## config.mk

```make
export PLATFORM = asap7
export DESIGN_NAME = xif_offload_initiator_flat
export DESIGN_NICKNAME = d
export VERILOG_FILES = /design/src/rtl/fpu_ss_pkg.sv /design/src/rtl/xif_offload_initiator_pkg.sv /design/src/rtl/xif_offload_initiator_if.sv /design/src/rtl/xif_offload_initiator_chk.sv /design/src/rtl/xif_result_spill.sv /design/src/rtl/xif_offload_initiator.sv /design/src/flat_wrapper.sv
export SDC_FILE = /design/constraint.sdc
export NUM_CORES = 1
export LEC_CHECK = 0
export ABC_AREA = 1
export BUFFER_PORTS_ARGS = -buffer_cell BUFx2_ASAP7_75t_R
export CAP_MARGIN = 10
export CORE_MARGIN = 2.5
export CORE_UTILIZATION = 36
export CORNER = BC
export CTS_CLUSTER_DIAMETER = 5
export DETAILED_ROUTE_END_ITERATION = 10
export HOLD_SLACK_MARGIN = 15.0
export PLACE_DENSITY_LB_ADDON = 0.15
export SYNTH_ARGS = -nofsm -noshare
export SYNTH_HDL_FRONTEND = slang
export SYNTH_SLANG_ARGS = --single-unit
```

## constraint.sdc

```tcl
# times in ps, capacitances in fF
create_clock -name clk_i -period 220 [get_ports clk_i]
set_input_delay 11 -clock clk_i [delete_from_list [all_inputs] [get_ports clk_i]]
set_output_delay 11 -clock clk_i [all_outputs]
set_load 1 [all_outputs]
```

## src/rtl/fpu_ss_pkg.sv

```systemverilog
// XIF payload types shared with the struct-side coprocessor (FPU subsystem).
// Only the issue, commit and result channels are described here.
package fpu_ss_pkg;

  localparam int unsigned X_NUM_RS    = 3;
  localparam int unsigned X_ID_WIDTH  = 4;
  localparam int unsigned X_RFR_WIDTH = 32;
  localparam int unsigned X_RFW_WIDTH = 32;

  typedef struct packed {
    logic [31:0]                          instr;
    logic [1:0]                           mode;
    logic [X_ID_WIDTH-1:0]                id;
    logic [X_NUM_RS-1:0][X_RFR_WIDTH-1:0] rs;
    logic [X_NUM_RS-1:0]                  rs_valid;
  } x_issue_req_t;

  typedef struct packed {
    logic accept;
    logic writeback;
    logic float;
    logic dualwrite;
    logic dualread;
    logic loadstore;
    logic exc;
  } x_issue_resp_t;

  typedef struct packed {
    logic [X_ID_WIDTH-1:0] id;
    logic                  commit_kill;
  } x_commit_t;

  typedef struct packed {
    logic [X_ID_WIDTH-1:0]  id;
    logic [X_RFW_WIDTH-1:0] data;
    logic [4:0]             rd;
    logic                   we;
    logic                   float;
    logic                   exc;
    logic [5:0]             exccode;
  } x_result_t;

endpackage

```

## src/rtl/xif_offload_initiator_pkg.sv

```systemverilog
// Types and constants shared by the XIF offload initiator and its buffer.
package xif_offload_pkg;

  typedef enum logic [1:0] {
    IDLE   = 2'd0,
    ISSUE  = 2'd1,
    COMMIT = 2'd2
  } xif_init_state_e;

  // One buffered coprocessor result as returned to the requester.
  typedef struct packed {
    logic [fpu_ss_pkg::X_ID_WIDTH-1:0] id;
    logic [31:0]                       data;
    logic [4:0]                        rd;
    logic                              we;
  } xif_rsp_t;

  // Privilege mode carried with every issued instruction (machine mode).
  localparam logic [1:0] MODE_M = 2'b11;

endpackage

```

## src/rtl/xif_offload_initiator_if.sv

```systemverilog
// Coprocessor-side XIF channels (issue, commit, result) of the initiator.
// The master modport is the core/initiator side, slave the coprocessor.
interface xif_offload_initiator_if;

  logic                      x_issue_valid;
  logic                      x_issue_ready;
  fpu_ss_pkg::x_issue_req_t  x_issue_req;
  fpu_ss_pkg::x_issue_resp_t x_issue_resp;

  logic                      x_commit_valid;
  fpu_ss_pkg::x_commit_t     x_commit;

  logic                      x_result_valid;
  logic                      x_result_ready;
  fpu_ss_pkg::x_result_t     x_result;

  modport master (
    output x_issue_valid,
    output x_issue_req,
    input  x_issue_ready,
    input  x_issue_resp,
    output x_commit_valid,
    output x_commit,
    input  x_result_valid,
    input  x_result,
    output x_result_ready
  );

  modport slave (
    input  x_issue_valid,
    input  x_issue_req,
    output x_issue_ready,
    output x_issue_resp,
    input  x_commit_valid,
    input  x_commit,
    output x_result_valid,
    output x_result,
    input  x_result_ready
  );

endinterface

```

## src/rtl/xif_offload_initiator_chk.sv

```systemverilog
// Protocol checks for the offload initiator.
module xif_offload_initiator_chk #(
  parameter int unsigned REQ_W = 8
) (
  input logic             clk_i,
  input logic             rst_i,
  input logic             result_hs_i,
  input logic             cnt_zero_i,
  input logic             commit_valid_i,
  input logic             issue_valid_i,
  input logic             issue_ready_i,
  input logic [REQ_W-1:0] issue_req_i
);

  // A result must never arrive with nothing outstanding.
  a_result_when_idle: assert property (@(posedge clk_i) disable iff (rst_i)
    !(result_hs_i && cnt_zero_i));

  // Commit is a single-cycle pulse per issued instruction.
  a_commit_single: assert property (@(posedge clk_i) disable iff (rst_i)
    commit_valid_i |=> !commit_valid_i);

  // The issue payload is held until the coprocessor takes it.
  a_issue_stable: assert property (@(posedge clk_i) disable iff (rst_i)
    (!rst_i && issue_valid_i && !issue_ready_i) |=> (issue_valid_i && $stable(issue_req_i)));

endmodule

```

## src/rtl/xif_result_spill.sv

```systemverilog
// Two-entry valid/ready spill register. Entry A is always the head; entry B
// only holds data while A is occupied. Ready is a pure function of the
// registered occupancy, so there is no combinational path from out_ready_i.
module xif_result_spill
  import xif_offload_pkg::*;
#(
  parameter type T = xif_rsp_t
) (
  input  logic clk_i,
  input  logic rst_i,
  input  logic in_valid_i,
  output logic in_ready_o,
  input  T     in_data_i,
  output logic out_valid_o,
  input  logic out_ready_i,
  output T     out_data_o
);

  logic a_vld_q, a_vld_d;
  logic b_vld_q, b_vld_d;
  T     a_q, a_d;
  T     b_q, b_d;
  logic push_s;
  logic pop_s;

  assign in_ready_o  = !(a_vld_q && b_vld_q);
  assign push_s      = in_valid_i && in_ready_o;
  assign pop_s       = a_vld_q && out_ready_i;
  assign out_valid_o = a_vld_q;
  assign out_data_o  = a_q;

  // Entry movement for push, pop or both in the same cycle.
  always_comb begin
    a_d     = a_q;
    b_d     = b_q;
    a_vld_d = a_vld_q;
    b_vld_d = b_vld_q;
    case ({push_s, pop_s})
      2'b10: begin
        if (!a_vld_q) begin
          a_d     = in_data_i;
          a_vld_d = 1'b1;
        end else begin
          b_d     = in_data_i;
          b_vld_d = 1'b1;
        end
      end
      2'b01: begin
        if (b_vld_q) begin
          a_d = b_q;
        end else begin
          a_d = a_q;
        end
        a_vld_d = b_vld_q;
        b_vld_d = 1'b0;
      end
      2'b11: begin
        if (b_vld_q) begin
          a_d = b_q;
          b_d = in_data_i;
        end else begin
          a_d = in_data_i;
        end
      end
      default: begin
        a_d = a_q;
      end
    endcase
  end

  // Buffer storage and occupancy flags.
  always_ff @(posedge clk_i) begin
    if (rst_i) begin
      a_q     <= '0;
      b_q     <= '0;
      a_vld_q <= 1'b0;
      b_vld_q <= 1'b0;
    end else begin
      a_q     <= a_d;
      b_q     <= b_d;
      a_vld_q <= a_vld_d;
      b_vld_q <= b_vld_d;
    end
  end

endmodule

```

## src/rtl/xif_offload_initiator.sv

```systemverilog
// Core-side CORE-V-XIF initiator: takes offload requests, runs the issue
// handshake, commits or kills every issued ID, credits outstanding
// writeback instructions and returns results through a spill buffer.
module xif_offload_initiator
  import fpu_ss_pkg::*;
  import xif_offload_pkg::*;
#(
  parameter int unsigned ID_WIDTH        = 4,
  parameter int unsigned MAX_OUTSTANDING = 4,
  parameter int unsigned NUM_RS          = 3
) (
  input  logic                     clk_i,
  input  logic                     rst_i,
  input  logic                     req_valid_i,
  output logic                     req_ready_o,
  input  logic [31:0]              req_instr_i,
  input  logic [NUM_RS-1:0][31:0]  req_rs_i,
  xif_offload_initiator_if.master  xif,
  output logic                     rsp_valid_o,
  input  logic                     rsp_ready_i,
  output logic [ID_WIDTH-1:0]      rsp_id_o,
  output logic [31:0]              rsp_data_o,
  output logic [4:0]               rsp_rd_o,
  output logic                     rsp_we_o,
  output logic                     reject_o,
  output logic [ID_WIDTH-1:0]      reject_id_o,
  output logic                     busy_o
);

  localparam int unsigned CNT_W = $clog2(MAX_OUTSTANDING + 1);

  xif_init_state_e            state_q, state_d;
  logic [31:0]                instr_q, instr_d;
  logic [NUM_RS-1:0][31:0]    rs_q, rs_d;
  logic [ID_WIDTH-1:0]        id_q, id_d;
  logic [ID_WIDTH-1:0]        next_id_q, next_id_d;
  logic                       accept_q, accept_d;
  logic                       wb_q, wb_d;
  logic [CNT_W-1:0]           cnt_q, cnt_d;

  logic                       req_ready_s;
  logic                       issue_valid_s;
  logic                       commit_valid_s;
  logic                       cnt_inc_s;
  logic                       cnt_dec_s;
  logic                       result_hs_s;
  logic                       res_ready_s;
  logic [X_NUM_RS-1:0][31:0]  rs_map_s;
  x_issue_req_t               issue_req_s;
  x_commit_t                  commit_s;
  xif_rsp_t                   res_in_s;
  xif_rsp_t                   rsp_head_s;
  logic                       unused_s;

  // Coprocessor response fields that this initiator does not act on.
  assign unused_s = ^{xif.x_issue_resp, xif.x_result};

  // Operand slots beyond NUM_RS are driven as zero.
  for (genvar g = 0; g < X_NUM_RS; g++) begin : g_rs
    if (g < NUM_RS) begin : g_used
      assign rs_map_s[g] = rs_q[g];
    end else begin : g_zero
      assign rs_map_s[g] = 32'h0000_0000;
    end
  end

  // FSM state register.
  always_ff @(posedge clk_i) begin
    if (rst_i) begin
      state_q <= IDLE;
    end else begin
      state_q <= state_d;
    end
  end

  // Latched request, issued id, issue response and outstanding credit count.
  always_ff @(posedge clk_i) begin
    if (rst_i) begin
      instr_q   <= 32'h0000_0000;
      rs_q      <= '0;
      id_q      <= '0;
      next_id_q <= '0;
      accept_q  <= 1'b0;
      wb_q      <= 1'b0;
      cnt_q     <= '0;
    end else begin
      instr_q   <= instr_d;
      rs_q      <= rs_d;
      id_q      <= id_d;
      next_id_q <= next_id_d;
      accept_q  <= accept_d;
      wb_q      <= wb_d;
      cnt_q     <= cnt_d;
    end
  end

  // Next-state logic and handshake decode for IDLE -> ISSUE -> COMMIT.
  always_comb begin
    state_d        = state_q;
    instr_d        = instr_q;
    rs_d           = rs_q;
    id_d           = id_q;
    next_id_d      = next_id_q;
    accept_d       = accept_q;
    wb_d           = wb_q;
    req_ready_s    = 1'b0;
    issue_valid_s  = 1'b0;
    commit_valid_s = 1'b0;
    cnt_inc_s      = 1'b0;
    case (state_q)
      IDLE: begin
        req_ready_s = (cnt_q < CNT_W'(MAX_OUTSTANDING));
        if (req_valid_i && req_ready_s) begin
          instr_d = req_instr_i;
          rs_d    = req_rs_i;
          id_d    = next_id_q;
          state_d = ISSUE;
        end else begin
          state_d = IDLE;
        end
      end
      ISSUE: begin
        issue_valid_s = 1'b1;
        if (xif.x_issue_ready) begin
          accept_d  = xif.x_issue_resp.accept;
          wb_d      = xif.x_issue_resp.writeback;
          // IDs advance on every issue, rejected ones included.
          next_id_d = next_id_q + ID_WIDTH'(1);
          state_d   = COMMIT;
        end else begin
          state_d = ISSUE;
        end
      end
      COMMIT: begin
        commit_valid_s = 1'b1;
        cnt_inc_s      = accept_q && wb_q;
        state_d        = IDLE;
      end
      default: begin
        state_d = IDLE;
      end
    endcase
  end

  // Outstanding count: commit credits, result retires, saturating at zero.
  always_comb begin
    result_hs_s = xif.x_result_valid && res_ready_s;
    cnt_dec_s   = result_hs_s && (cnt_q != '0);
    case ({cnt_inc_s, cnt_dec_s})
      2'b10:   cnt_d = cnt_q + CNT_W'(1);
      2'b01:   cnt_d = cnt_q - CNT_W'(1);
      default: cnt_d = cnt_q;
    endcase
  end

  // Issue and commit payloads, forced to zero outside their own state.
  always_comb begin
    issue_req_s = '0;
    commit_s    = '0;
    if (state_q == ISSUE) begin
      issue_req_s.instr    = instr_q;
      issue_req_s.mode     = MODE_M;
      issue_req_s.id       = X_ID_WIDTH'(id_q);
      issue_req_s.rs       = rs_map_s;
      issue_req_s.rs_valid = {X_NUM_RS{1'b1}};
    end else begin
      issue_req_s = '0;
    end
    if (state_q == COMMIT) begin
      commit_s.id          = X_ID_WIDTH'(id_q);
      commit_s.commit_kill = !accept_q;
    end else begin
      commit_s = '0;
    end
  end

  assign req_ready_o        = req_ready_s;
  assign xif.x_issue_valid  = issue_valid_s;
  assign xif.x_issue_req    = issue_req_s;
  assign xif.x_commit_valid = commit_valid_s;
  assign xif.x_commit       = commit_s;
  assign xif.x_result_ready = res_ready_s;
  assign reject_o           = commit_valid_s && !accept_q;
  assign reject_id_o        = (commit_valid_s && !accept_q) ? id_q : '0;
  assign busy_o             = (state_q != IDLE) || (cnt_q != '0);

  assign res_in_s = '{id:   xif.x_result.id,
                      data: xif.x_result.data,
                      rd:   xif.x_result.rd,
                      we:   xif.x_result.we};

  xif_result_spill #(
    .T (xif_rsp_t)
  ) u_spill (
    .clk_i       (clk_i),
    .rst_i       (rst_i),
    .in_valid_i  (xif.x_result_valid),
    .in_ready_o  (res_ready_s),
    .in_data_i   (res_in_s),
    .out_valid_o (rsp_valid_o),
    .out_ready_i (rsp_ready_i),
    .out_data_o  (rsp_head_s)
  );

  assign rsp_id_o   = ID_WIDTH'(rsp_head_s.id);
  assign rsp_data_o = rsp_head_s.data;
  assign rsp_rd_o   = rsp_head_s.rd;
  assign rsp_we_o   = rsp_head_s.we;

  xif_offload_initiator_chk #(
    .REQ_W ($bits(x_issue_req_t))
  ) u_chk (
    .clk_i          (clk_i),
    .rst_i          (rst_i),
    .result_hs_i    (result_hs_s),
    .cnt_zero_i     (cnt_q == '0),
    .commit_valid_i (commit_valid_s),
    .issue_valid_i  (issue_valid_s),
    .issue_ready_i  (xif.x_issue_ready),
    .issue_req_i    (issue_req_s)
  );

endmodule

```

## src/flat_wrapper.sv

```systemverilog
// flat-port wrapper written by rule: the top's interface ports become plain ports
module xif_offload_initiator_flat import fpu_ss_pkg::*; import xif_offload_pkg::*;
#(
  parameter int unsigned ID_WIDTH        = 4,
  parameter int unsigned MAX_OUTSTANDING = 4,
  parameter int unsigned NUM_RS          = 3
)
  (clk_i, rst_i, req_valid_i, req_ready_o, req_instr_i, req_rs_i, rsp_valid_o, rsp_ready_i, rsp_id_o, rsp_data_o, rsp_rd_o, rsp_we_o, reject_o, reject_id_o, busy_o, xif_x_issue_valid, xif_x_issue_req, xif_x_issue_ready, xif_x_issue_resp, xif_x_commit_valid, xif_x_commit, xif_x_result_valid, xif_x_result, xif_x_result_ready);
  xif_offload_initiator_if xif_i ();
  input  logic clk_i;
  input  logic rst_i;
  input  logic req_valid_i;
  output logic req_ready_o;
  input  logic [31:0] req_instr_i;
  input  logic [NUM_RS-1:0][31:0] req_rs_i;
  output logic rsp_valid_o;
  input  logic rsp_ready_i;
  output logic [ID_WIDTH-1:0] rsp_id_o;
  output logic [31:0] rsp_data_o;
  output logic [4:0] rsp_rd_o;
  output logic rsp_we_o;
  output logic reject_o;
  output logic [ID_WIDTH-1:0] reject_id_o;
  output logic busy_o;
  output wire logic [$bits(xif_i.x_issue_valid)-1:0] xif_x_issue_valid;
  output wire logic [$bits(xif_i.x_issue_req)-1:0] xif_x_issue_req;
  input wire logic [$bits(xif_i.x_issue_ready)-1:0] xif_x_issue_ready;
  input wire logic [$bits(xif_i.x_issue_resp)-1:0] xif_x_issue_resp;
  output wire logic [$bits(xif_i.x_commit_valid)-1:0] xif_x_commit_valid;
  output wire logic [$bits(xif_i.x_commit)-1:0] xif_x_commit;
  input wire logic [$bits(xif_i.x_result_valid)-1:0] xif_x_result_valid;
  input wire logic [$bits(xif_i.x_result)-1:0] xif_x_result;
  output wire logic [$bits(xif_i.x_result_ready)-1:0] xif_x_result_ready;
  assign xif_x_issue_valid = xif_i.x_issue_valid;
  assign xif_x_issue_req = xif_i.x_issue_req;
  assign xif_i.x_issue_ready = xif_x_issue_ready;
  assign xif_i.x_issue_resp = xif_x_issue_resp;
  assign xif_x_commit_valid = xif_i.x_commit_valid;
  assign xif_x_commit = xif_i.x_commit;
  assign xif_i.x_result_valid = xif_x_result_valid;
  assign xif_i.x_result = xif_x_result;
  assign xif_x_result_ready = xif_i.x_result_ready;
  xif_offload_initiator #(.ID_WIDTH(ID_WIDTH), .MAX_OUTSTANDING(MAX_OUTSTANDING), .NUM_RS(NUM_RS)) u_core (.clk_i(clk_i), .rst_i(rst_i), .req_valid_i(req_valid_i), .req_ready_o(req_ready_o), .req_instr_i(req_instr_i), .req_rs_i(req_rs_i), .xif(xif_i), .rsp_valid_o(rsp_valid_o), .rsp_ready_i(rsp_ready_i), .rsp_id_o(rsp_id_o), .rsp_data_o(rsp_data_o), .rsp_rd_o(rsp_rd_o), .rsp_we_o(rsp_we_o), .reject_o(reject_o), .reject_id_o(reject_id_o), .busy_o(busy_o));
endmodule
```

## asap7_excerpts/config.mk

```make
# Some lines of asap7/config.mk
# A value set with ?= is a default, which the design's own settings replace.
export DONT_USE_CELLS          = *x1p*_ASAP7* *xp*_ASAP7*
export DONT_USE_CELLS          += SDF* ICG*
export PLACE_DENSITY ?= 0.60
export MIN_ROUTING_LAYER       ?= M2
export MIN_CLK_ROUTING_LAYER   ?= M4
export MAX_ROUTING_LAYER       ?= M7
```

## asap7_excerpts/tech.lef

```lef
# Some lines of asap7/lef/asap7_tech_1x_201209.lef
LAYER M1
  TYPE ROUTING ;
  DIRECTION VERTICAL ;
  PITCH 0.036 ;
  WIDTH 0.018 ;
END M1
LAYER M2
  TYPE ROUTING ;
  DIRECTION HORIZONTAL ;
  WIDTH 0.018 ;
  PITCH 0.045 0.036 ;
END M2
LAYER M3
  TYPE ROUTING ;
  DIRECTION VERTICAL ;
  PITCH 0.036 ;
  WIDTH 0.018 ;
END M3
LAYER M4
  TYPE ROUTING ;
  DIRECTION HORIZONTAL ;
  PITCH 0.048 ;
  WIDTH 0.024 ;
END M4
LAYER M5
  TYPE ROUTING ;
  DIRECTION VERTICAL ;
  PITCH 0.048 ;
  WIDTH 0.024 ;
END M5
LAYER M6
  TYPE ROUTING ;
  DIRECTION HORIZONTAL ;
  PITCH 0.064 ;
  WIDTH 0.032 ;
END M6
LAYER M7
  TYPE ROUTING ;
  DIRECTION VERTICAL ;
  PITCH 0.064 ;
  WIDTH 0.032 ;
  TYPE ROUTING ;
  DIRECTION VERTICAL ;
END M7
# Some lines of asap7/lef/asap7sc7p5t_28_R_1x_220121a.lef
SITE asap7sc7p5t
  CLASS CORE ;
  SIZE 0.054 BY 0.270 ;
END asap7sc7p5t
```

## asap7_excerpts/setRC.tcl

```tcl
# Some lines of asap7/setRC.tcl
# Resistance in kohm and capacitance in fF, per um of wire. Final timing uses extracted values instead.
set_layer_rc -layer M2 -resistance 4.62311E-02 -capacitance 1.84542E-01
set_layer_rc -layer M3 -resistance 3.63251E-02 -capacitance 1.53955E-01
set_layer_rc -layer M4 -resistance 2.03083E-02 -capacitance 1.89434E-01
set_layer_rc -layer M5 -resistance 1.93005E-02 -capacitance 1.71593E-01
set_layer_rc -layer M6 -resistance 1.18619E-02 -capacitance 1.76146E-01
set_layer_rc -layer M7 -resistance 1.25311E-02 -capacitance 1.47030E-01
set_wire_rc -signal -resistance 3.23151E-02 -capacitance 1.73323E-01
set_wire_rc -clock -resistance 5.13971E-02 -capacitance 1.44549E-01
```

## asap7_excerpts/cells.lib

```liberty
/* Excerpt of the cell library that the flow read, with its values unchanged. It holds, for a
   selection of cell families, the type with the most total area after synthesis of the first run.
   Some cells of the worst setup path after synthesis of the first run are included. Some of that
   path's arcs have their delay table, in full. Further tables are examples, with their first few
   index points only. Units and nominal conditions, the same in each file, are given once.
   Everything else is left out. */
/* asap7/lib/NLDM/asap7sc7p5t_INVBUF_RVT_FF_nldm_220122.lib.gz */
library (asap7sc7p5t_INVBUF_RVT_FF_nldm_211120) {
  delay_model : table_lookup;
  capacitive_load_unit (1,ff);
  leakage_power_unit : "1pW";
  time_unit : "1ps";
  voltage_unit : "1V";
  input_threshold_pct_fall : 50;
  input_threshold_pct_rise : 50;
  nom_temperature : 0;
  nom_voltage : 0.77;
  output_threshold_pct_fall : 50;
  output_threshold_pct_rise : 50;
  slew_lower_threshold_pct_fall : 10;
  slew_lower_threshold_pct_rise : 10;
  slew_upper_threshold_pct_fall : 90;
  slew_upper_threshold_pct_rise : 90;
  operating_conditions (PVT_0P77V_0C) {
    process : 1;
    temperature : 0;
    voltage : 0.77;
  }
  lu_table_template (delay_template_7x7_x1) {
    variable_1 : input_net_transition;
    variable_2 : total_output_net_capacitance;
  }
  cell (BUFx2_ASAP7_75t_R) {
    area : 0.0729;
    pin (Y) {
      direction : output;
      function : "A";
      timing () {
        related_pin : "A";
        timing_sense : positive_unate;
        timing_type : combinational;
        cell_fall (delay_template_7x7_x1) {
          index_1 ("5, 10, 20, 40, 80, 160, 320");
          index_2 ("1.44, 2.88, 5.76, 11.52, 23.04, 46.08, 92.16");
          values ( \
            "13.3951, 15.6055, 19.421, 26.363, 39.8217, 66.6058, 120.096", \
            "15.033, 17.2451, 21.0313, 27.9712, 41.4448, 68.2199, 121.71", \
            "18.1586, 20.3794, 24.1683, 31.066, 44.5322, 71.325, 124.821", \
            "22.9131, 25.2633, 29.1814, 36.1697, 49.6531, 76.4239, 129.922", \
            "29.5341, 32.0679, 36.0939, 43.2757, 56.7233, 83.4518, 136.725", \
            "38.7051, 41.5085, 45.8997, 53.2235, 66.7106, 93.3994, 146.873", \
            "51.8613, 55.0698, 59.9474, 67.7138, 81.4166, 108.192, 161.789" \
          );
        }
      }
    }
    pin (A) {
      direction : input;
      capacitance : 0.577042;
      rise_capacitance : 0.577042;
      fall_capacitance : 0.576706;
    }
  }
}
/* asap7/lib/NLDM/asap7sc7p5t_OA_RVT_FF_nldm_211120.lib.gz */
library (asap7sc7p5t_OA_RVT_FF_nldm_211120) {
  cell (OA211x2_ASAP7_75t_R) {
    area : 0.11664;
    leakage_power () {
      value : 109.87;
    }
    pin (Y) {
      direction : output;
      function : "(A1 * B * C) + (A2 * B * C)";
    }
    pin (A1) {
      direction : input;
      capacitance : 0.541166;
      rise_capacitance : 0.536639;
      fall_capacitance : 0.541166;
    }
    pin (A2) {
      direction : input;
      capacitance : 0.570419;
      rise_capacitance : 0.570067;
      fall_capacitance : 0.570419;
    }
    pin (B) {
      direction : input;
      capacitance : 0.437017;
      rise_capacitance : 0.437017;
      fall_capacitance : 0.430291;
    }
    pin (C) {
      direction : input;
      capacitance : 0.447261;
      rise_capacitance : 0.447261;
      fall_capacitance : 0.439142;
    }
  }
}
/* asap7/lib/NLDM/asap7sc7p5t_SIMPLE_RVT_FF_nldm_211120.lib.gz */
library (asap7sc7p5t_SIMPLE_RVT_FF_nldm_250407) {
  lu_table_template (delay_template_7x7) {
    variable_1 : input_net_transition;
    variable_2 : total_output_net_capacitance;
  }
  cell (NAND2x1_ASAP7_75t_R) {
    area : 0.08748;
    cell_leakage_power : 73.0228;
    leakage_power () {
      value : 73.0228;
    }
    pin (Y) {
      direction : output;
      function : "(!A) + (!B)";
      timing () {
        related_pin : "A";
        timing_sense : negative_unate;
        timing_type : combinational;
        cell_rise (delay_template_7x7) {
          index_1 ("5, 10, 20, 40, 80, 160, 320");
          index_2 ("0.72, 1.44, 2.88, 5.76, 11.52, 23.04, 46.08");
          values ( \
            "7.75494, 9.7572, 13.6493, 21.2951, 36.4812, 66.7706, 127.311", \
            "9.39398, 11.4082, 15.3268, 23.0008, 38.2052, 68.507, 129.047", \
            "12.2943, 14.6909, 18.764, 26.4519, 41.6977, 72.0438, 132.584", \
            "16.4925, 19.5726, 24.8797, 33.49, 48.736, 79.0879, 139.679", \
            "22.6271, 26.6672, 33.6571, 44.9163, 62.784, 93.2773, 153.858", \
            "31.9254, 37.2873, 46.4897, 61.2265, 84.8613, 121.191, 182.38", \
            "47.13, 54.009, 65.6682, 85.2453, 116.418, 164.373, 238.201" \
          );
        }
      }
    }
    pin (A) {
      direction : input;
      capacitance : 1.07898;
      rise_capacitance : 1.07898;
      fall_capacitance : 1.04531;
    }
    pin (B) {
      direction : input;
      capacitance : 1.08055;
      rise_capacitance : 1.07894;
      fall_capacitance : 1.08055;
    }
  }
}
/* asap7/lib/NLDM/asap7sc7p5t_SEQ_RVT_FF_nldm_220123.lib */
library (asap7sc7p5t_SEQ_RVT_FF_nldm_220123) {
  lu_table_template (delay_template_7x7) {
    variable_1 : input_net_transition;
    variable_2 : total_output_net_capacitance;
  }
  power_lut_template (passive_power_template_7x1) {
    variable_1 : input_transition_time;
  }
  cell (DFFHQNx1_ASAP7_75t_R) {
    area : 0.2916;
    leakage_power () {
      value : 150.698;
    }
    pin (QN) {
      direction : output;
      function : "IQN";
      timing () {
        related_pin : "CLK";
        timing_sense : non_unate;
        timing_type : rising_edge;
        cell_fall (delay_template_7x7) {
          index_1 ("5, 10, 20, 40, 80, 160, 320");
          index_2 ("0.72, 1.44, 2.88, 5.76, 11.52, 23.04, 46.08");
          values ( \
            "32.221, 35.789, 41.5655, 50.4255, 65.2031, 92.4605, 145.878", \
            "33.746, 37.3171, 43.095, 51.954, 66.7169, 93.9906, 147.409", \
            "36.461, 40.0331, 45.8049, 54.6668, 69.46, 96.7046, 150.123", \
            "40.3932, 43.9543, 49.7248, 58.5865, 73.3693, 100.627, 154.045", \
            "45.564, 49.1282, 54.8955, 63.7651, 78.5317, 105.809, 159.231", \
            "52.3004, 55.8437, 61.6145, 70.4879, 85.2735, 112.537, 165.966", \
            "60.604, 64.1543, 69.9242, 78.7897, 93.5819, 120.861, 174.31" \
          );
        }
      }
    }
    pin (CLK) {
      direction : input;
      capacitance : 0.52201;
      rise_capacitance : 0.517449;
      fall_capacitance : 0.52201;
      internal_power () {
        when : "(!D * !QN)";
        fall_power (passive_power_template_7x1) {
          index_1 ("5, 10, 20");
          values ( \
            "0.729938, 0.724046, 0.718802" \
          );
        }
      }
    }
    pin (D) {
      direction : input;
      capacitance : 0.62135;
      rise_capacitance : 0.62135;
      fall_capacitance : 0.619256;
    }
    ff (IQN,IQNN) {
      clocked_on : "CLK";
      next_state : "!D";
    }
  }
}
```

=== Yosys cells after proc, flatten, opt, wreduce, memory -nomap -nowiden ===
Index checks and enable logic that the tools add are counted.

* $add $sub $neg: 3
* Eq/ne operators: 11
* Magnitude comparators: 1
* Mux-type cells: 21
* Reduce and logical (&&, ||, !) cells: 22

{| class="wikitable"
|+ Operators with widths
! operator !! number
|-
| 42-bit two-way mux || 5
|-
| 137-bit two-way mux || 1
|-
| 42-bit case mux with 3 select lines || 1
|-
| 42-bit case mux with 2 select lines || 1
|-
| 2-bit == test, second input constant || 4
|-
| 2-bit inequality test, second input constant || 4
|-
| 2-bit nonzero test || 4
|-
| 1-bit logical AND || 7
|-
| 2-bit by 1-bit == test with 1-bit output, second input constant || 3
|-
| 1-bit two-way mux || 6
|-
| 3-bit case mux with 2 select lines || 1
|-
| 2-bit AND reduction || 3
|-
| 3-bit AND reduction || 2
|-
| 3-bit nonzero test || 2
|-
| 5-bit two-way mux || 1
|-
| 4-bit by 1-bit adder with 4-bit output, second input constant || 1
|-
| 4-bit two-way mux || 1
|-
| 1-bit case mux with 2 select lines || 2
|-
| 2-bit case mux with 2 select lines || 1
|-
| 3-bit by 1-bit adder with 3-bit output, second input constant || 1
|-
| 3-bit less-than comparator, second input constant || 1
|-
| 3-bit by 1-bit subtractor with 3-bit output, second input constant || 1
|-
| 1-bit zero test || 2
|-
| 2-bit zero test || 1
|-
| 2 further kinds || 2
|}

* Input port bits: 191
* Register bits: 229

=== Depth between registers and ports, before layout ===
Gate-level depths: netlist of the first run.

* Word-level depth: 6
* Gate-level depth with buffers: 8

=== Modules after synthesis ===
Synthesis of the first run repeated with hierarchy kept, for this count alone.

* Cell total of the unflattened synthesis: 1163
* Area, all modules: 155.335 µm²

{| class="wikitable"
|+ By module, submodules not included
! module !! instances !! area an instance (µm²) !! cells an instance
|-
| xif_offload_initiator || 1 || 92.073 || 676
|-
| xif_result_spill || 1 || 63.263 || 487
|}

=== Least setup slack after synthesis of the first run ===
OpenSTA, ideal clock, no wires.

* Path kind: reg2out
* From: reg u_core.state_q[1]
* To: out xif_x_issue_req[0]
* Data required time: 209.0 ps
* Slack: 31.0 ps
* Cell stages (with the launch flop): 6
* Arrival: 178.0 ps
* Cells stage by stage: DFFHQNx1 NAND2x1 BUFx2 BUFx2 INVx1 BUFx2

* Longest elaborated chain between the ends: 2

{| class="wikitable"
|+ RTL lines
! element !! RTL line !! RTL
|-
| from (decl) || xif_offload_initiator.sv:32 || <nowiki>xif_init_state_e state_q, state_d;</nowiki>
|-
| from (signal assigned) || xif_offload_initiator.sv:72 || <nowiki>state_q <= state_d;</nowiki>
|-
| 2-bit by 1-bit == test with 1-bit output || xif_offload_initiator.sv:160 || <nowiki>if (state_q == ISSUE) begin</nowiki>
|-
| 137-bit two-way mux || xif_offload_initiator.sv:160 ||
|-
| to (decl) || flat_wrapper.sv:26 || <nowiki>output wire logic [$bits(xif_i.x_issue_req)-1:0] xif_x_issue_req;</nowiki>
|}

No other way between the ends.

=== Worst setup path after layout of the first run ===
* From: reg u_core.state_q[1]
* To: out xif_x_issue_req[52]

The elaborated chain is that of the path after synthesis.

=== Use of the excerpt's cells after synthesis of the first run ===
{| class="wikitable"
|+ Cells by type
! cell !! number !! total area (µm²)
|-
| DFFHQNx1 || 229 || 66.776
|-
| OA211x2 || 177 || 20.645
|-
| NAND2x1 || 229 || 20.033
|-
| BUFx2 || 68 || 4.957
|-
| types not in the excerpt (24) || 407 || 36.523
|-
| all cells || 1110 || 148.935
|}

=== Cell delays on the worst setup path before layout of the first run ===
OpenSTA, ideal clock, no wires.

* Path kind: reg2out
* Launch clock arrival: 0.0 ps

{| class="wikitable"
|+ Arc by arc
! cell !! timing arc !! edge in and out !! input slew (ps) !! output load (fF) !! arc delay (ps)
|-
| DFFHQNx1 || CLK -> QN || rise -> fall || 0.0 || 4.41 || 44.7
|-
| NAND2x1 || A -> Y || fall -> rise || 31.9 || 6.23 || 31.9
|-
| BUFx2 || A -> Y || rise -> rise || 45.3 || 7.85 || 30.8
|-
| BUFx2 || A -> Y || rise -> rise || 26.8 || 10.62 || 31.4
|-
| INVx1 || A -> Y || rise -> fall || 34.4 || 3.88 || 20.3
|-
| BUFx2 || A -> Y || fall -> fall || 26.1 || 1.00 || 18.9
|}

* Arrival: 178.0 ps
* Data required time: 209.0 ps
* Slack: 31.0 ps

==> out/results.ini, run 1 <==
[routing]
vias_per_cell = 6.17
vias = 14800
wl_mm = 5.19
dr.pass1.iters = 3
drc = 0
drt-initial-drc-count = 242
wl_per_cell_um = 2.17
ant_nets = 0

[critical_path]
crit_path_cell_trace = BUFx3 -> NAND2x2 -> BUFx6f -> BUFx6f -> NOR2x1 -> BUFx2
critPathCaptureType = primary output
rr_endpoint = u_core.rs_map_s[76]$_SDFFE_PP0P_
worst_ep_arrival_time_ps = 220
rr_worst_depth = 6
cpPeakStageDelay_ps = 39
cp.required_ps = 209
reg2reg_from = u_core.state_q[1]$_SDFF_PP0_
cp-start-kind = flip-flop
critPathSlowestCell = DFFHQNx1
cp-startpoint = u_core.state_q[1]$_SDFF_PP0_
critical_path.max_fanout = 9
setup.worst_path.end = xif_x_issue_req[52]
ff2ff_setup_slack_ps = 0.9
critical_path_class = flip-flop to primary output
cp_common_cell = BUFx6f

[sta]
final-setup-viol-count = 140
rsz0062_at_grt = yes
fin_hold_ws_ps = -18.5
fmaxAchievable_mhz = 4340
slew_headroom_pct = 61.4
drv_slew = 0
hold_viol_final = 111
period_minus_slack_ps = 231
skew_ps = 5.29
finalWorstSetupSlack_ps = -10.6
worstMarginPinSlew_ps = 123
finalCritPeriodShare_pct = 105
finalSetupTns_ps = -937

[floorplanning]
rows = 74
core_area_um2 = 405
die_h_um = 25.3
die_area_um2 = 642
io_pins = 386
dieWidth_um = 25.3
start_util_pct = 36.8

[synth]
syn_avg_cell_area_um2 = 0.134
synth-seq-cells = 229
ys_warn_count = 1
syn_area_um2 = 149
yosysUniqueCellTypes = 28
synthesis.nets = 1301
ys_seq_area_share_pct = 44.8
synthCells = 1110

[global_routing]
grt_pass1_vias = 12200
grt_max_degree = 89
track_usage_pct = 8.41
overflow = 0
grt_pass1_wl_mm = 6.89

[power]
total_power_mw = 6.68
vdd_drop_max_mv = 9.15
power.leakage_nw = 160
power_density_mw_per_mm2 = 26600

[clocking]
cts_buffers = 46
clockBufferDepth = 3
cts_max_level = 2
clkLatencyLatePin_ps = 75
cts_tree = done
root_buffer = BUFx4
cts.clk_slew.worst_paths_ps = 12
clkSinkCount = 229

[run_status]
violations = negative hold slack, negative setup slack
outcome = finished with violations

[finish]
areaGrowthSynthToFinish_pct = 68.9
nets = 2398
fill_cells = 2025
final_core_util_pct = 62.2
multiInputGateArea_um2 = 73.2
drive_above_1_share_pct = 67.9
regArea_um2 = 66.8
diodes = 0

[hold_path]
hp-class = input port to flip-flop

[placement]
gp_congestion = 0.536
io_buffers = 372
dp.final_hpwl_mm = 3.19

[job]
maxCapViolCount = 0

cell usage in the layout (no fill, tap or decap), drive strengths merged, types with 5 or more instances in the layout:
cell	synthesis	routed
INV	63	76
AO21	46	46
BUF	101	1222
DFFHQN	229	229
AOI21	45	45
AND3	5	5
OA211	177	177
AND2	9	9
NOR2	148	148
OA21	42	42
NAND2	231	231
worst min-delay path by stage:
| stage | cells after the start | end | slack [ps] | from |
|---|---|---|---|---|
| after floorplan | 2 | u_core.u_spill.out_data_o[32]$_SDFFE_PP0P_ | 16 | xif_x_result[40] |
| after global placement | 3 | u_core.u_spill.out_data_o[40]$_SDFFE_PP0P_ | 30 | xif_x_result[48] |
| after detailed placement | 3 | u_core.u_spill.out_data_o[39]$_SDFFE_PP0P_ | 31 | xif_x_result[47] |
| after CTS | 2 | u_core.rs_map_s[15]$_SDFFE_PP0P_ | -47 | req_rs_i[15] |
| after global routing | 4 | u_core.rs_map_s[11]$_SDFFE_PP0P_ | -26 | req_rs_i[11] |
| final | 4 | u_core.rs_map_s[50]$_SDFFE_PP0P_ | -18 | req_rs_i[50] |
metrics by stage:
| stage | cell area (µm²) | setup slack [ps] | instances |
|---|---|---|---|
| finish | 252 | -10.6 | 2392 |
| global route | 252 | -20.9 | 2392 |
| CTS | 219 | -7.67 | 1988 |
| detailed placement | 175 | 8.82 | 1554 |
| global placement | 175 | 11.2 | 1554 |
| floorplan | 149 | 31.0 | 1110 |
area by class of cell:
type | instances | share of cell area (%)
inverters | 63 | 1.20
well taps | 148 | 1.72
clock inverters | 13 | 0.435
clock buffers | 72 | 4.94
repair buffers | 1150 | 36.0
flip-flops and latches | 229 | 26.5
multi-input cells | 717 | 29.1
registers in the layout, summed over array words and instances, names as in the netlist:
name                        count
u_core.rs_map_s                96
u_core.u_spill.b_q             42
u_core.u_spill.out_data_o      42
u_core.instr_q                 32
u_core.id_q                     4
u_core.next_id_q                4
u_core.cnt_q                    3
u_core.state_q                  2
u_core.accept_q                 1
u_core.u_spill.b_vld_q          1
u_core.u_spill.out_valid_o      1
u_core.wb_q                     1
per-layer routing:
layer  wire length, µm  vias to the layer above  GRT usage, %
M7                   0                        -             0
M6                   0                        0             0
M5                 345                        2          4.09
M4                 657                      284          4.85
M3                2350                      902          15.0
M2                1830                     7670          17.6
M1                   -                     5900             -
kinds of logic after synthesis:
logic type / synth area share, %
and+or+nand+nor: 24.0
AOI/OAI and AO/OA: 23.2
DFF: 44.8
buffers and inverters: 7.75
xor gates and xnor gates: 0.215
cells in the mapped netlist:
master      n  share of area (%)
DFFHQNx1  229                 45
NAND2x1   229                 13
OA211x2   177                 14
NOR2x1    147                8.6
BUFx2      68                3.3
INVx1      59                1.7
AO21x1     46                2.7
AOI21x1    45                3.5
OA21x2     42                2.9
BUFx3      17                1.0
BUFx6f     13                1.3
AND2x2      8               0.47
AND3x1      5               0.29
BUFx4f      3               0.23
NAND3x1     3               0.32
OAI21x1     3               0.23
INVx2       2              0.078
NAND2x2     2               0.20
OR2x2       2               0.12
XOR2x2      2               0.22
AND2x4      1              0.098
INVx3       1              0.049
INVx4       1              0.059
NOR2x2      1              0.098
NOR3x1      1               0.11
OR3x1       1              0.059
OR4x1       1              0.069
OR5x1       1              0.078
timing repair:
item                                    in CTS  in global routing
pin swaps                                    7                  6
setup buffers                                8                  1
cloned                                      10                  3
gates resized for setup                    122                108
hold buffers                               332                400
endpoints found under the hold margin      229                229
endpoints found under the setup margin     145                178
critical path: cells and delay by family, from the launching register on:
family	cells	cell delay, ps
buf+inv	4	75
simple gates	2	24
flops	1	39
where the power goes:
| part | total, mW | switching (mW) | internal, mW |
|---|---|---|---|
| clock network | 2.25 | 0.761 | 1.49 |
| logic | 2.13 | 0.955 | 1.18 |
| registers | 2.30 | 0.259 | 2.04 |
| total | 6.68 | 1.98 | 4.71 |
Power figures use the tool's default switching activity.
==> inputs of run 2 (changes only) <==
- CORE_ASPECT_RATIO: default -> 2
- MAX_ROUTING_LAYER: default -> M5
==> run 2 against run 1 <==
  * The flow still finishes with violations (negative hold slack, negative setup slack)
  * Cell area increased by 0.39%
  * Clock power increased by 6%
  * Hold slack improved by 1.2 ps
  * Sequential power about the same
  * Sequential share of layout area decreased by 0.10 points
  * Non-clock buffer count increased by 28
  * Die area increased by 1.9%
  * Count of clock-buffer cells in the layout decreased by 36
  * Power increased by 0.21%
==> out/results.ini, run 2 (synthesis gave the netlist of run 1 again) <==
[sta]
slew_headroom_pct = 62.6  ; +1.1 points
hold_viol_final = 87  ; -22%
drv_slew = 0  ; unchanged
rsz0062_at_grt = yes
finalCritPeriodShare_pct = 103  ; -1.8 points
final-setup-viol-count = 71  ; -49%
fmaxAchievable_mhz = 4410  ; +1.8%
finalSetupTns_ps = -191  ; +746 ps
fin_hold_ws_ps = -17.3  ; +1.21 ps
period_minus_slack_ps = 227  ; -3.98 ps
finalWorstSetupSlack_ps = -6.58  ; +3.98 ps
worstMarginPinSlew_ps = 120  ; -3.57 ps
skew_ps = 8.83  ; +3.54 ps

[power]
power_density_mw_per_mm2 = 26500  ; -0.18%
vdd_drop_max_mv = 10.6  ; +16%
total_power_mw = 6.70  ; +0.21%
power.leakage_nw = 156  ; -2.1%

[clocking]
root_buffer = BUFx8
cts.clk_slew.worst_paths_ps = 12  ; about the same
cts_buffers = 29  ; -37%
cts_max_level = 1  ; -1
clkSinkCount = 229  ; unchanged
clockBufferDepth = 3  ; unchanged
clkLatencyLatePin_ps = 74  ; about the same
cts_tree = done

[critical_path]
cp.required_ps = 209  ; about the same
reg2reg_from = u_core.u_spill.out_valid_o$_SDFFE_PP0P_
critical_path_class = flip-flop to primary output
cp-start-kind = flip-flop
cp-startpoint = u_core.state_q[1]$_SDFF_PP0_
critPathCaptureType = primary output
worst_ep_arrival_time_ps = 216  ; -4 ps
critical_path.max_fanout = 21  ; +12

[global_routing]
grt_pass1_vias = 12200  ; +0.39%
track_usage_pct = 10.6  ; +2.2 points
grt_pass1_wl_mm = 6.91  ; +0.38%
grt_max_degree = 91  ; +2.2%
overflow = 0  ; unchanged

[finish]
fill_cells = 1897  ; -6.3%
diodes = 0  ; unchanged
nets = 2409  ; +0.46%
mostFrequentLayoutCells = 1087 x BUFx2, 228 x DFFHQNx1, 227 x NAND2x1
fin_area_um2 = 253  ; +0.39%
layout_commonest_cell = BUFx2
areaGrowthSynthToFinish_pct = 69.6
drive_above_1_share_pct = 67.0  ; -0.95 points
final_core_util_pct = 62.3  ; +0.073 points
largest_reg_flops = 96  ; unchanged
final_cells = 2450  ; +2.4%

[routing]
vias_per_cell = 6.01  ; -2.7%
drc = 0  ; unchanged
vias = 14700  ; -0.30%
drt-initial-drc-count = 266  ; +9.9%
wl_mm = 5.11  ; -1.4%
wl_per_cell_um = 2.09  ; -3.8%
ant_nets = 0  ; unchanged
dr.pass1.iters = 4  ; +1

[placement]
gp_congestion = 0.555  ; +3.5%
placedCellCount = 1630  ; +4.9%
io_buffers = 372  ; unchanged
placed_cell_area_um2 = 178  ; +1.6%
dp.final_hpwl_mm = 3.17  ; -0.63%

[floorplanning]
rows = 105  ; +42%
start_util_pct = 36.7  ; -0.099 points
io_pins = 386  ; unchanged
die_area_um2 = 654  ; +1.9%
core_area_um2 = 406  ; +0.27%
dieWidth_um = 19.4  ; -24%
die_h_um = 33.8  ; +33%

[job]
maxCapViolCount = 0  ; unchanged

[hold_path]
hp-start = req_rs_i[81]
hp-class = input port to flip-flop

[run_status]
outcome = finished with violations
violations = negative hold slack, negative setup slack

[run 2: cell types whose count changed in the layout (fill, tap and decap cells not counted), moves of 6 or more]
cell / before / now
BUFx3: 135 / 61
BUFx16f: 1 / 27
BUFx8: 44 / 3
NOR2x1: 104 / 124
NOR2x2: 44 / 24
BUFx2: 983 / 1087
BUFx4f: 11 / 5
[run 2: final timing paths]
check	end	slack [ps]	cells past startpoint
max	xif_x_issue_req[62]	-7	6
max reg2reg	u_core.u_spill.out_data_o[11]$_SDFFE_PP0P_	4	8
min	u_core.rs_map_s[81]$_SDFFE_PP0P_	-17	4
min reg2reg	u_core.u_spill.out_data_o[9]$_SDFFE_PP0P_	45	2
[run 2: layout make-up]
cell class	instances	area [µm²]	area share, %
clock buffers	36	10.8	4.26
flip-flops and latches	229	66.8	26.4
repair buffers	1178	90.2	35.7
inverters	63	2.92	1.15
multi-input cells	717	72.1	28.5
clock inverters	17	3.65	1.44
well taps	210	6.12	2.42
[run 2: metrics by stage]
| stage | hold WS (ps) | setup WS, ps |
|---|---|---|
| 4_1_cts | -45.2 | -6.91 |
| 5_1_grt | -20.8 | -15.3 |
| 3_5_place_dp | 30.4 | 23.9 |
| 2_1_floorplan | 16.0 | 31.0 |
| 3_3_place_gp | 30.5 | 26.1 |
| 6_report | -17.3 | -6.58 |
[run 2: per-layer routing]
metal	vias up	track usage, %	wire, µm	part of all wire [%]
M1	5907	-	-	-
M2	7702	18.8	1950	38
M3	959	14.0	2250	44
M4	146	4.82	718	14
M5	0	2.45	192	3.8
M6	0	-	0	0
M7	-	-	0	0
[run 2: timing repair]
action,CTS,global route
gates cloned,1,1
pin swaps,2,1
endpoints found under the hold margin,228,205
hold buffers,341,410
resized for setup,56,41
setup buffers,12,3
endpoints found under the setup margin,141,142
[run 2: critical path, cell delays in order, from the launching register on]
cell	delay, ps
DFFHQNx1	38
BUFx3	18
NAND2x2	13
BUFx3	20
BUFx12f	18
NOR2x1	11
BUFx2	16
[run 2: where the power goes]
part | total [mW] | switching [mW] | internal (mW)
registers | 2.30 | 0.252 | 2.04
clock network | 2.38 | 0.905 | 1.47
logic | 2.03 | 0.929 | 1.10
total | 6.70 | 2.09 | 4.61
==> inputs of run 3 (changes only) <==
- CORE_ASPECT_RATIO: 2 -> default
- GPL_ROUTABILITY_DRIVEN: default -> 0
==> run 3 against run 2 <==
  * The flow still finishes with violations (negative hold slack, negative setup slack)
  * Die area shrank 1.9%
  * Sequential share of layout area is 0.51 points higher
  * Critical path depth unchanged
  * Hold slack got worse by 1.7 ps
  * Sequential power about the same
  * Power down 3.4%
  * Final cell count is 3.0% lower
  * Clock power decreased by 12%
  * Worst setup slack better by 0.99 ps
  * Register-to-register slack better by 7 ps
  * Critical endpoint is now xif_x_issue_req[73]
  * Largest cell class unchanged
==> out/results.ini, run 3 (synthesis gave the netlist of run 1 again) <==
[sta]
final-setup-viol-count = 77  ; +8.5%
finalCritPeriodShare_pct = 103  ; -0.45 points
fin_hold_ws_ps = -18.9  ; -1.66 ps
worstMarginPinSlew_ps = 112  ; -7.37 ps
hold_viol_final = 118  ; +36%
finalSetupTns_ps = -167  ; +24.1 ps
skew_ps = 4.55  ; -4.28 ps
period_minus_slack_ps = 226  ; -0.987 ps
finalWorstSetupSlack_ps = -5.59  ; +0.987 ps
rsz0062_at_grt = yes
slew_headroom_pct = 64.9  ; +2.3 points
drv_slew = 0  ; unchanged
fmaxAchievable_mhz = 4430  ; +0.44%

[floorplanning]
die_area_um2 = 642  ; -1.9%
die_h_um = 25.3  ; -25%
start_util_pct = 36.8  ; +0.099 points
rows = 74  ; -30%
dieWidth_um = 25.3  ; +31%
core_area_um2 = 405  ; -0.27%
io_pins = 386  ; unchanged

[power]
power_density_mw_per_mm2 = 26100  ; -1.5%
total_power_mw = 6.47  ; -3.4%
power.leakage_nw = 156  ; -0.32%
vdd_drop_max_mv = 9.41  ; -11%

[routing]
wl_mm = 5.05  ; -1.1%
ant_nets = 0  ; unchanged
dr.pass1.iters = 4  ; unchanged
vias = 14700  ; -0.30%
drt-initial-drc-count = 266  ; unchanged
drc = 0  ; unchanged
vias_per_cell = 6.17  ; +2.8%
wl_per_cell_um = 2.13  ; +2.0%

[finish]
final_core_util_pct = 61.2  ; -1.0 points
mostFrequentLayoutCells = 1002 x BUFx2, 229 x DFFHQNx1, 228 x NAND2x1
diodes = 0  ; unchanged
fill_cells = 2065  ; +8.9%
largest_reg_flops = 96  ; unchanged
drive_above_1_share_pct = 66.3  ; -0.63 points
fin_area_um2 = 248  ; -1.9%
areaGrowthSynthToFinish_pct = 66.3
layout_commonest_cell = BUFx2
nets = 2388  ; -0.87%

[global_routing]
grt_pass1_vias = 11900  ; -2.1%
overflow = 0  ; unchanged
grt_max_degree = 81  ; -11%
grt_pass1_wl_mm = 6.78  ; -1.9%
track_usage_pct = 10.8  ; +0.23 points

[critical_path]
cp-start-kind = flip-flop
critical_path.max_fanout = 17  ; -19%
worst_ep_arrival_time_ps = 215  ; about the same
critPathCaptureType = primary output
cp.required_ps = 209  ; about the same
critical_path_class = flip-flop to primary output

[placement]
placed_cell_area_um2 = 176  ; -1.2%
dp.final_hpwl_mm = 3.21  ; +1.4%
io_buffers = 372  ; unchanged

[clocking]
root_buffer = BUFx4
clockBufferDepth = 3  ; unchanged
cts_tree = done
clkLatencyLatePin_ps = 74  ; about the same
clkSinkCount = 229  ; unchanged
cts_buffers = 40  ; +38%
cts.clk_slew.worst_paths_ps = 11  ; -2 ps
cts_max_level = 2  ; +1

[hold_path]
hp-class = input port to flip-flop

[job]
maxCapViolCount = 0  ; unchanged

[run_status]
violations = negative hold slack, negative setup slack
outcome = finished with violations

-- run 3: final cells by class --
type,count,area [µm²],share of cell area [%]
Timing Repair Buffer,1146,89.4,36.1
Tap cell,148,4.32,1.74
Clock buffer,59,10.9,4.39
Sequential cell,229,66.8,27.0
Inverter,63,3.02,1.22
Multi-Input combinational cell,717,71.5,28.9
Clock inverter,14,1.87,0.753
-- run 3: critical path, stage by stage, from the launching register on --
cell      delay, ps
DFFHQNx1         37
BUFx3            18
NAND2x2          13
BUFx12f          19
BUFx12f          18
NOR2x1           10
BUFx3            15
-- run 3: final timing paths --
| path | cells past startpoint | to | slack, ps | startpoint |
|---|---|---|---|---|
| worst max-delay path | 6 | xif_x_issue_req[73] | -6 | u_core.state_q[1]$_SDFF_PP0_ |
| worst max register to register | 6 | u_core.rs_map_s[76]$_SDFFE_PP0P_ | 11 | u_core.cnt_q[2]$_SDFFE_PP0P_ |
| worst min register to register | 2 | u_core.u_spill.out_data_o[38]$_SDFFE_PP0P_ | 46 | u_core.u_spill.out_data_o[38]$_SDFFE_PP0P_ |
| worst min-delay path | 6 | u_core.u_spill.out_valid_o$_SDFFE_PP0P_ | -19 | xif_x_result_valid |
-- run 3: metrics by stage --
stage          worst slack, ps  cells
2_1_floorplan             31.0   1110
3_3_place_gp              9.20   1561
3_5_place_dp              8.01   1561
4_1_cts                  -7.00   1976
5_1_grt                  -18.2   2376
6_report                 -5.59   2376
-- run 3: layer usage --
| metal | part of all wire (%) | vias up | global-route usage (%) | wire [µm] |
|---|---|---|---|---|
| M7 | 0 | - | - | 0 |
| M6 | 0 | 0 | - | 0 |
| M5 | 6.4 | 0 | 3.71 | 323 |
| M4 | 12 | 275 | 4.64 | 626 |
| M3 | 45 | 907 | 15.0 | 2280 |
| M2 | 36 | 7613 | 17.5 | 1820 |
| M1 | - | 5875 | - | - |
-- run 3: repair_timing --
action / CTS / global route
setup endpoints to repair: 144 / 162
pin swaps: 1 / 3
hold buffers: 331 / 398
gates resized for setup: 103 / 58
setup buffers: 5 / 1
cloned: 6 / 2
endpoints found under the hold margin: 229 / 229
-- run 3: power by group --
group	total, mW	leakage (nW)	internal [mW]	switching (mW)
Clock	2.09	10.7	1.34	0.747
Combinational	2.09	108	1.16	0.936
Sequential	2.28	37.0	2.04	0.241
